==> src/rtl/hart_bewaking.sv <==
// Heart-rhythm monitor: 4-window moving average of beat counts, hysteretic
// LOW/NORMAL/HIGH classification and a sustained-abnormality alarm.
module hart_bewaking #(
    parameter logic [7:0]  LOW_THR   = 8'd50,
    parameter logic [7:0]  HIGH_THR  = 8'd120,
    parameter logic [7:0]  HYST      = 8'd5,
    parameter int unsigned ALARM_CNT = 3
) (
    input  logic       clk,
    input  logic       reset,
    input  logic       slag_valid,
    input  logic [7:0] slagen,
    output logic [7:0] gem,
    output logic       gem_valid,
    output logic [1:0] toestand,
    output logic       upd,
    output logic       alarm
);

    localparam logic [1:0] ST_WARMUP  = 2'd0;
    localparam logic [1:0] ST_NORMAAL = 2'd1;
    localparam logic [1:0] ST_LAAG    = 2'd2;
    localparam logic [1:0] ST_HOOG    = 2'd3;

    // 9-bit thresholds so the hysteresis offsets cannot wrap
    localparam logic [8:0] LOW9       = {1'b0, LOW_THR};
    localparam logic [8:0] HIGH9      = {1'b0, HIGH_THR};
    localparam logic [8:0] LOW_HYST9  = LOW9 + {1'b0, HYST};
    localparam logic [8:0] HIGH_HYST9 = HIGH9 - {1'b0, HYST};
    localparam logic [3:0] ALARM_MAX  = 4'(ALARM_CNT);

    logic [7:0] r_buf [4];
    logic [1:0] r_ptr;
    logic [9:0] r_sum;
    logic [2:0] r_fill;
    logic [7:0] r_gem;
    logic       r_gem_valid;
    logic       r_eval;
    logic       r_upd;
    logic [1:0] r_state;
    logic [3:0] r_abn;
    logic       r_alarm;

    logic [9:0] w_sum_new;
    logic [7:0] w_avg;
    logic [2:0] w_fill_new;
    logic       w_full_new;
    logic [8:0] w_gem9;
    logic [1:0] w_state_next;
    logic [3:0] w_abn_next;

    assign w_sum_new  = r_sum - {2'b00, r_buf[r_ptr]} + {2'b00, slagen};
    assign w_avg      = 8'(w_sum_new >> 2);
    assign w_fill_new = (r_fill == 3'd4) ? 3'd4 : r_fill + 3'd1;
    assign w_full_new = (w_fill_new == 3'd4);
    assign w_gem9     = {1'b0, r_gem};

    always_comb begin
        w_state_next = r_state;
        case (r_state)
            ST_WARMUP: begin
                if (w_gem9 < LOW9)       w_state_next = ST_LAAG;
                else if (w_gem9 > HIGH9) w_state_next = ST_HOOG;
                else                     w_state_next = ST_NORMAAL;
            end
            ST_NORMAAL: begin
                if (w_gem9 < LOW9)       w_state_next = ST_LAAG;
                else if (w_gem9 > HIGH9) w_state_next = ST_HOOG;
            end
            ST_LAAG: begin
                if (w_gem9 > HIGH9)           w_state_next = ST_HOOG;
                else if (w_gem9 >= LOW_HYST9) w_state_next = ST_NORMAAL;
            end
            default: begin
                if (w_gem9 < LOW9)             w_state_next = ST_LAAG;
                else if (w_gem9 <= HIGH_HYST9) w_state_next = ST_NORMAAL;
            end
        endcase
    end

    // A direct LOW<->HIGH swing restarts the abnormal run at one
    always_comb begin
        w_abn_next = r_abn;
        if (w_state_next == ST_NORMAAL || w_state_next == ST_WARMUP)
            w_abn_next = 4'd0;
        else if ((r_state == ST_LAAG && w_state_next == ST_HOOG) ||
                 (r_state == ST_HOOG && w_state_next == ST_LAAG))
            w_abn_next = 4'd1;
        else if (r_abn >= ALARM_MAX)
            w_abn_next = ALARM_MAX;
        else
            w_abn_next = r_abn + 4'd1;
    end

    always_ff @(posedge clk) begin
        if (reset) begin
            for (int i = 0; i < 4; i++) r_buf[i] <= 8'd0;
        end else if (slag_valid) begin
            r_buf[r_ptr] <= slagen;
        end
    end

    always_ff @(posedge clk) begin
        if (reset) begin
            r_ptr       <= 2'd0;
            r_sum       <= 10'd0;
            r_fill      <= 3'd0;
            r_gem       <= 8'd0;
            r_gem_valid <= 1'b0;
            r_eval      <= 1'b0;
            r_upd       <= 1'b0;
            r_state     <= ST_WARMUP;
            r_abn       <= 4'd0;
            r_alarm     <= 1'b0;
        end else begin
            r_upd  <= r_eval;
            r_eval <= slag_valid & w_full_new;
            if (slag_valid) begin
                r_sum       <= w_sum_new;
                r_ptr       <= r_ptr + 2'd1;
                r_fill      <= w_fill_new;
                // Average is withheld until four real samples are present
                r_gem       <= w_full_new ? w_avg : 8'd0;
                r_gem_valid <= w_full_new;
            end
            if (r_eval) begin
                r_state <= w_state_next;
                r_abn   <= w_abn_next;
                r_alarm <= (w_abn_next == ALARM_MAX);
            end
        end
    end

    assign gem       = r_gem;
    assign gem_valid = r_gem_valid;
    assign toestand  = r_state;
    assign upd       = r_upd;
    assign alarm     = r_alarm;

endmodule

==> config.mk <==
export PLATFORM = ihp-sg13g2
export DESIGN_NAME = hart_bewaking
export DESIGN_NICKNAME = d
export VERILOG_FILES = /design/src/rtl/hart_bewaking.sv
export SDC_FILE = /design/constraint.sdc
export NUM_CORES = 1
export LEC_CHECK = 0
export ABC_AREA = 1
export BUFFER_PORTS_ARGS = -buffer_cell sg13g2_buf_2
export CORE_ASPECT_RATIO = 1.4
export CORE_MARGIN = 20
export CORE_UTILIZATION = 54
export CTS_CLUSTER_DIAMETER = 200
export DETAILED_ROUTE_END_ITERATION = 6
export PLACE_DENSITY = 0.79
export SETUP_SLACK_MARGIN = 0.1
export SYNTH_ARGS = -nofsm -noshare
export SYNTH_HDL_FRONTEND = slang
export SYNTH_SLANG_ARGS = --single-unit
export TNS_END_PERCENT = 10
==> constraint.sdc <==
create_clock -name clk -period 1.75 [get_ports clk]
set_input_delay 0.35 -clock clk [delete_from_list [all_inputs] [get_ports clk]]
set_output_delay 0.35 -clock clk [all_outputs]
set_load 0.05 [all_outputs]
==> results of run 1 <==
[per-layer routing]
layer	track usage, %	part of all wire (%)	vias up	wire, um
Metal5	0	0.16	-	19
Metal4	0.1678	6.4	2	781
Metal3	10.05	36	123	4446
Metal2	22.47	57	1469	6966
Metal1	-	-	1810	-
[power by group]
| part | switching (uW) | internal, uW | total (uW) |
|---|---|---|---|
| combinational | 419 | 311 | 729 |
| clock | 449 | 714 | 1160 |
| sequential | 46.5 | 2130 | 2180 |
| total | 915 | 3150 | 4070 |
[sequential cells by signal (all words and copies together) (netlist names), named ones only]
| signal | flops |
|---|---|
| r_buf | 32 |
| r_fill | 3 |
| r_eval | 1 |
| upd | 1 |
| toestand | 2 |
| r_abn | 2 |
| alarm | 1 |
| r_ptr | 2 |
| gem | 8 |
| gem_valid | 1 |
| r_sum | 10 |
[kinds of logic (layout without fill, tap and decap cells)]
logic type | count (synthesis) | count (layout)
xor+xnor | 16 | 16
simple gates | 176 | 176
other cells | 1 | 65
flops | 65 | 65
mux | 6 | 6
buf+inv | 83 | 185
compound gates | 118 | 118
[worst max-delay path, cell delays in order (launching register included)]
cell and delay [ns]:
dfrbpq_2 0.23, buf_8 0.10, a21oi_2 0.05, o21ai_1 0.07, nand3_1 0.17, nor2b_2 0.14, xnor2_1 0.11, xnor2_1 0.12
nand3_1 0.11, nand3_1 0.07, nand3_1 0.17, nand2_2 0.07, inv_2 0.03, o21ai_1 0.12, nand3_1 0.11, nand2_1 0.07
nor2_2 0.05, nor2b_1 0.05
[final timing paths]
path / startpoint / to / slack [ns] / cells past startpoint
hold / removal: slagen[7] / r_buf[3][7] / 0.21 / 3
setup / recovery: flop / gem[6] / -0.20 / 17
hold reg to reg: r_buf[0][4] / r_buf[0][4] / 0.29 / 2
setup reg to reg: flop / gem[6] / -0.20 / 17
[final cells by class]
class,count,area [um2]
clock buffer,17,391.9
clock inverter,15,81.65
fill,617,3874
inverter,70,402.8
multi-input combinational,316,2903
sequential,65,3186
tie,65,471.7
timing repair buffer,83,718.5
[per-stage QoR]
step,setup slack (ns),hold slack (ns)
after floorplan,0.04952,0.2679
after global placement,0.01663,0.2802
after detailed placement,-0.05328,0.2830
after CTS,-0.1021,0.1966
after global routing,-0.3210,0.1762
final,-0.2010,0.2080
[cell usage in the layout, fill, tap and decap left out, types with 2 or more instances in the layout]
| cell type | count |
|---|---|
| nand3_1 | 20 |
| buf_8 | 20 |
| nand2_1 | 68 |
| buf_1 | 51 |
| nor2_1 | 42 |
| nor2b_1 | 8 |
| a21o_1 | 2 |
| mux2_1 | 6 |
| nor2_2 | 5 |
| buf_2 | 28 |
| nand2_2 | 11 |
| tiehi | 65 |
| nor3_1 | 8 |
| xnor2_1 | 13 |
| dfrbpq_1 | 64 |
| nand2b_1 | 8 |
| xor2_1 | 3 |
| inv_2 | 2 |
| inv_1 | 81 |
| o21ai_1 | 60 |
| nor2b_2 | 3 |
| a21oi_1 | 49 |
| a21oi_2 | 6 |
[repair_timing]
action                     in CTS  in global routing
setup buffers                  12                  3
setup endpoints to repair       8                 12
hold endpoints to repair        0                  0
pin swaps                       7                 14
gates resized for setup         3                 17
==> flow_summary.ini, run 1 <==
[cells_and_area]
finalNonFillerCells = 631
antenna_cells = 0
final_layout_size_suffix_gt1_share_pct = 12.68
fin_util_pct = 67.80
syn2layout_area_growth_pct = 22.61
nets = 629
fin_area_um2 = 8156

[sta]
slew_headroom_pct = 82.53
fin_crit_ns = 1.951
fin_crit_sh_pct = 111.5
finalHoldViolCount = 0
fin_tns_setup_ns = -1.369
maxSlewViolCount = 0
rsz0062_at_grt = yes
fmax_ghz = 0.5126
tightestPinTransition_ns = 0.4380
setup_viol = 10
worst_slack_ns = -0.2010
drv_fanout = 1
finClkSkew_ns = 0.002930

[cts]
h-tree-depth = 4
clk_pin_slew_ns = 0.03
cts_tree = built
cts_root_buf = buf_4
clk_latency_ns = 0.33
cts_hold_buf = 0
cts_buffer_depth = 2
cts-buffers-inserted = 17
cts_sinks = 65

[logic_synthesis]
synth_cell_types = 29
post-synth-top-count-cell = nand2_1
dominantRegCellSynth = dfrbpq_1
synth-simple-area-share_pct = 21.14
ys_ff_latch = 65
synth_mux_area_share_pct = 1.637
syn_area_um2 = 6652
synth_cells = 465
synth_top_area_share_pct = 47.87
yosysWarnings = 1
synth_largest_area_cell = dfrbpq_1
synth_xor_area_share_pct = 3.492
synth_common_cells = nand2_1 (74), inv_1 (68), dfrbpq_1 (65), o21ai_1 (60), a21oi_1 (54)
synth_comb_area_leader = simple AND/OR/NAND/NOR gates
ys_seq_area_share_pct = 47.87
synth_compound_area_share_pct = 16.37
postSynthAreaPerCell_um2 = 14.30
synthTopCellsByArea = dfrbpq_1 (48%), o21ai_1 (8.2%), nand2_1 (8.1%), a21oi_1 (7.4%), inv_1 (5.6%)

[floorplanning]
num_rows = 34
dieArea_um2 = 22920
taps = 0
die_w_um = 133.8
fp.dieH_um = 171.3
core_area_um2 = 12030
io_pins = 24
initial_core_util_pct = 55.29

[placed_design]
place_congestion = 0.4683
hpwl_mm = 9.151
place_area_um2 = 7481
port_buffers = 23
dp_cells = 584

[detailed_routing]
drt_first_pass_iters = 4
drt-initial-drc-count = 229
dr_total_vias = 3404
antenna_left = 0
drt-total-wl_mm = 12.21
via_per_inst = 5.395
route.detailed.drc = 0
wire_per_inst_um = 19.36

[power]
cellPowerDensity_nw_per_um2 = 498.9
power.leakage_uw = 0.2830
vdd_drop_max_mv = 5.679
finalPower_uw = 4069

[worst_setup_path]
start_kind = flop
crit_type = reg2reg
cp-end-kind = flop
cp.arrival_ns = 2.17
critical_path.max_fanout = 4
critPathRequiredTime_ns = 1.96

[run_status]
violations = fanout limit, setup timing
status = finished with violations

[worst_hold_path]
hp-class = in2reg

[global_routing]
grt_max_degree = 17
gr-total-overflow = 0
grt_pass1_wl_mm = 19.43
grt_antenna_before_repair = 0
track_usage_pct = 7.746
grt_pass1_vias = 3208

[run]
drv_cap = 0
No activity file was read; power rests on OpenSTA's default activity.
==> run 2, diff against run 1 <==
--- a/config.mk
+++ b/config.mk
@@ -6,6 +6,7 @@
 export NUM_CORES = 1
 export LEC_CHECK = 0
 export ABC_AREA = 1
+export ABC_CLOCK_PERIOD_IN_PS = 1750
 export BUFFER_PORTS_ARGS = -buffer_cell sg13g2_buf_2
 export CORE_ASPECT_RATIO = 1.4
 export CORE_MARGIN = 20
@@ -13,6 +14,7 @@
 export CTS_CLUSTER_DIAMETER = 200
 export DETAILED_ROUTE_END_ITERATION = 6
 export PLACE_DENSITY = 0.79
+export REMOVE_ABC_BUFFERS = 1
 export SETUP_SLACK_MARGIN = 0.1
 export SYNTH_ARGS = -nofsm -noshare
 export SYNTH_HDL_FRONTEND = slang
==> flow_summary.ini, run 2 (synthesized netlist as in run 1, its figures left out) <==
[cells_and_area]
largest-register = r_buf
syn2layout_area_growth_pct = 23.24
nets = 632
final_layout_size_suffix_gt1_share_pct = 13.41
fin_area_um2 = 8197
final_common_cell = inv_1
largest_reg_flops = 32
antenna_cells = 0
layout_common_cells = inv_1 (81), nand2_1 (67), tiehi (65)

[worst_setup_path]
cp.arrival_ns = 2.07
critPathRequiredTime_ns = 1.96
crit_type = reg2reg
critical_path.max_fanout = 4
path_cells = buf_8 -> nand2_2 -> nand3_1 -> buf_1 -> buf_1 -> nand3_1 -> nand3_1 -> nand2_2 -> nand2_2 -> a21oi_2 -> nand2_2 -> nand3_1 -> nand3_1 -> nand3_1 -> nand2_1 -> buf_1 -> xor2_1 -> nand2b_1 -> a21oi_1
critPathBufInv = 4
cp-end-kind = flop
critPathTopFamily = simple AND/OR/NAND/NOR gates
start_kind = flop
crit_slowest_cell = dfrbpq_2
critPathMaxStageDelay_ns = 0.22
cp_common_cell = nand3_1

[sta]
holdWs_ns = 0.1977
setup_viol = 10
finClkSkew_ns = 0.007431
slew_headroom_pct = 83.72
rsz0062_at_grt = yes
maxSlewViolCount = 0
fmax_ghz = 0.5350
worst_slack_ns = -0.1190
fin_crit_sh_pct = 106.8
fin_crit_ns = 1.869
finalHoldViolCount = 0
drv_fanout = 1
tightestPinTransition_ns = 0.4083

[global_routing]
track_usage_pct = 7.894
grt_max_degree = 17
grt_pass1_wl_mm = 19.98
grt_pass1_vias = 3256
grt_antenna_before_repair = 0
gr-total-overflow = 0

[cts]
cts_root_buf = buf_4
cts_buffer_depth = 2
h-tree-depth = 4
cts_sinks = 65
cts-buffers-inserted = 17
clk_latency_ns = 0.34
clk_pin_slew_ns = 0.03
cts_tree = built

[worst_hold_path]
hp-class = in2reg

[placed_design]
place_area_um2 = 7475
place_congestion = 0.4604
port_buffers = 23
hpwl_mm = 9.306

[power]
clockPowerShare_pct = 28.5
pwr-share-seq_pct = 53.8
finalPower_uw = 4043
vdd_drop_max_mv = 10.06
p_comb_share_pct = 17.7
swShare_pct = 22.14
internal_power_uw = 3148
cellPowerDensity_nw_per_um2 = 493.2
power.switching_uw = 895.2
power.leakage_uw = 0.2783

[run_status]
status = finished with violations
violations = fanout limit, setup timing

[detailed_routing]
drt-total-wl_mm = 12.43
drt_first_pass_iters = 5
route.detailed.drc = 0
dr_total_vias = 3512
drt-initial-drc-count = 207
wire_per_inst_um = 19.60
antenna_left = 0
via_per_inst = 5.539

[floorplanning]
dieArea_um2 = 22920
fp.dieH_um = 171.3
initial_core_util_pct = 55.29
taps = 0
die_w_um = 133.8
core_area_um2 = 12030
num_rows = 34
io_pins = 24

[run]
drv_cap = 0
[run 2: worst register-to-register path: stages (launching register included)]
cell	delay, ns
dfrbpq_2	0.22
buf_8	0.09
nand2_2	0.03
nand3_1	0.14
buf_1	0.11
buf_1	0.06
nand3_1	0.04
nand3_1	0.09
nand2_2	0.07
nand2_2	0.06
a21oi_2	0.09
nand2_2	0.06
nand3_1	0.05
nand3_1	0.09
nand3_1	0.07
nand2_1	0.07
buf_1	0.08
xor2_1	0.12
nand2b_1	0.12
a21oi_1	0.06
[run 2: layer usage]
metal / vias up / GRT usage, % / wire length (um)
Metal1: 1809 / - / -
Metal2: 1551 / 23.33 / 7025
Metal3: 150 / 9.936 / 4436
Metal4: 2 / 0.1468 / 930
Metal5: - / 0 / 33
[run 2: cell type report]
cell class / instances / area [um2]
Tie cell: 65 / 471.7
Timing Repair Buffer: 86 / 740.3
Inverter: 70 / 402.8
Fill cell: 614 / 3832
Sequential cell: 65 / 3186
Clock buffer: 17 / 391.9
Multi-Input combinational cell: 316 / 2923
Clock inverter: 15 / 81.65
[run 2: what timing repair did]
action                                 CTS  global route
pin swaps                               11            10
hold buffers                             0             0
setup endpoints to repair                8            14
resized for setup                       17             8
endpoints found under the hold margin    0             0
setup buffers                           17             4
[run 2: power groups by stage]
stage | sequential (uW) | clock [uW] | combinational, uW
final | 2180 | 1150 | 714
after global routing | 2180 | 1240 | 799
after CTS | 2180 | 1180 | 676
after detailed placement | 2200 | 0 | 625
after global placement | 2190 | 0 | 606
after floorplan | 2190 | 0 | 433
[run 2: through the flow]
| step | instances | utilization [%] | TNS, ns | setup WS, ns |
|---|---|---|---|---|
| 6_report | 634 | 68.14 | -0.8086 | -0.1190 |
| 3_5_place_dp | 581 | 62.14 | -0.6015 | -0.1372 |
| 5_1_grt | 634 | 68.14 | -2.739 | -0.3406 |
| 3_3_place_gp | 581 | 62.14 | -0.1210 | -0.03496 |
| 2_1_floorplan | 516 | - | -0.2695 | -0.06998 |
| 4_1_cts | 630 | 67.65 | -0.2537 | -0.08429 |
[run 2: path summary, 6_finish.rpt]
path | to | startpoint | slack (ns) | cells past startpoint
max | gem[4] | flop | -0.12 | 19
min | r_buf[3][7] | slagen[7] | 0.20 | 3
max reg2reg | gem[4] | flop | -0.12 | 19
min reg2reg | r_buf[0][0] | r_buf[0][0] | 0.29 | 2
==> run 3, diff against run 2 <==
--- a/config.mk
+++ b/config.mk
@@ -9,10 +9,11 @@
 export ABC_CLOCK_PERIOD_IN_PS = 1750
 export BUFFER_PORTS_ARGS = -buffer_cell sg13g2_buf_2
 export CORE_ASPECT_RATIO = 1.4
-export CORE_MARGIN = 20
+export CORE_MARGIN = 22
 export CORE_UTILIZATION = 54
 export CTS_CLUSTER_DIAMETER = 200
 export DETAILED_ROUTE_END_ITERATION = 6
+export MAX_ROUTING_LAYER = Metal4
 export PLACE_DENSITY = 0.79
 export REMOVE_ABC_BUFFERS = 1
 export SETUP_SLACK_MARGIN = 0.1
==> flow_summary.ini, run 3 (synthesized netlist as in run 1, its figures left out) <==
[cells_and_area]
layout_common_cells = inv_1 (80), nand2_1 (67), tiehi (65)
fin_util_pct = 68.21
antenna_cells = 0
nets = 639
final_layout_size_suffix_gt1_share_pct = 12.17
fin_area_um2 = 8205
largest-register = r_buf
syn2layout_area_growth_pct = 23.35
largest_reg_flops = 32
final_common_cell = inv_1

[power]
power.leakage_uw = 0.2747
cellPowerDensity_nw_per_um2 = 494.2
vdd_drop_max_mv = 6.844

[cts]
cts_sinks = 65
cts_hold_buf = 0
cts_root_buf = buf_4
clk_latency_ns = 0.34
cts_buffer_depth = 2
clk_pin_slew_ns = 0.03
cts_tree = built
cts-buffers-inserted = 17
h-tree-depth = 4

[sta]
slew_headroom_pct = 83.51
fin_crit_sh_pct = 108.0
tightestPinTransition_ns = 0.4135
holdWs_ns = 0.1893
finClkSkew_ns = 0.004055
setup_viol = 10
fin_crit_ns = 1.889
fmax_ghz = 0.5293
rsz0062_at_grt = yes
finalHoldViolCount = 0
maxSlewViolCount = 0
fin_tns_setup_ns = -1.082
worst_slack_ns = -0.1395
drv_fanout = 1

[floorplanning]
fp.dieH_um = 175.3
taps = 0
core_area_um2 = 12030
dieArea_um2 = 24160
io_pins = 24
initial_core_util_pct = 55.29
num_rows = 34
die_w_um = 137.8

[global_routing]
grt_max_degree = 17
grt_pass1_vias = 3351
grt_pass1_wl_mm = 20.16
gr-total-overflow = 0
grt_antenna_before_repair = 0
track_usage_pct = 10.28

[placed_design]
place_area_um2 = 7501
port_buffers = 23
pre_cts_ws_ns = -0.1115
place_congestion = 0.6250
hpwl_mm = 9.095

[worst_setup_path]
critical_path.max_fanout = 7
start_kind = flop
cp-end-kind = flop
critPathMaxStageDelay_ns = 0.20
cp.arrival_ns = 2.11
path_cells = buf_8 -> inv_8 -> nand2_2 -> nand3_1 -> nand3_1 -> nand3_1 -> inv_1 -> nor2_2 -> inv_2 -> nand2b_1 -> nand2_2 -> nand3_1 -> nand3_1 -> nand3_1 -> nand2_1 -> nand3_1 -> nand2_2 -> nand3_1 -> nand2_1 -> nor2b_2 -> nor2b_1
cp_common_cell = nand3_1
critPathBufInv = 4
critPathTopFamily = simple AND/OR/NAND/NOR gates
crit_slowest_cell = dfrbpq_2
crit_type = reg2reg
critPathRequiredTime_ns = 1.97

[run_status]
status = finished with violations
violations = fanout limit, setup timing

[detailed_routing]
drt-total-wl_mm = 12.40
route.detailed.drc = 0
wire_per_inst_um = 19.34
dr_total_vias = 3459
drt_first_pass_iters = 5
antenna_left = 0
via_per_inst = 5.396
drt-initial-drc-count = 162

[run]
drv_cap = 0

[worst_hold_path]
hp-class = in2reg
run 3: final cells by class:
class	count	area, um2
sequential	65	3186
timing repair buffer	93	774.7
clock buffer	17	391.9
tie	65	471.7
clock inverter	15	81.65
multi-input combinational	316	2887
fill	632	3825
inverter	70	411.9
run 3: timing repair:
action / 4_1_cts / 5_1_grt
setup buffers: 17 / 3
setup endpoints to repair: 8 / 14
pin swaps: 9 / 7
resized for setup: 19 / 2
run 3: worst register-to-register path, stage delays in order, from the launching register on:
cell and delay [ns]:
dfrbpq_2 0.20, buf_8 0.09, inv_8 0.03, nand2_2 0.03, nand3_1 0.14, nand3_1 0.09
nand3_1 0.15, inv_1 0.07, nor2_2 0.06, inv_2 0.03, nand2b_1 0.08, nand2_2 0.06
nand3_1 0.08, nand3_1 0.07, nand3_1 0.12, nand2_1 0.07, nand3_1 0.11, nand2_2 0.06
nand3_1 0.08, nand2_1 0.06, nor2b_2 0.04, nor2b_1 0.04
run 3: path summary, 6_finish.rpt:
kind	from	end	slack, ns	cells past startpoint
setup / recovery	flop	gem[7]	-0.14	21
hold / removal	reset	alarm	0.19	2
setup reg to reg	flop	gem[7]	-0.14	21
hold reg to reg	r_buf[0][5]	r_buf[0][5]	0.29	2
run 3: power breakdown:
part | total [uW] | internal, uW | switching, uW
registers | 2170 | 2130 | 45.1
logic | 716 | 301 | 414
clock network | 1160 | 714 | 450
total | 4050 | 3150 | 910
run 3: per-layer routing:
layer   share of wire [%]  up-vias  routed length [um]  global-route usage [%]
Metal1                  -     1820                   -                       -
Metal2                 57     1519                7062                   20.91
Metal3                 37      120                4555                   9.771
Metal4                6.3        0                 776                  0.3501
Metal5                  0        -                   0                       -
run 3: through the flow:
stage / total power, uW / cells
after floorplan: 2626 / 516
after global placement: 2794 / 589
after detailed placement: 2813 / 589
after CTS: 4046 / 638
after global routing: 4232 / 641
final: 4055 / 641
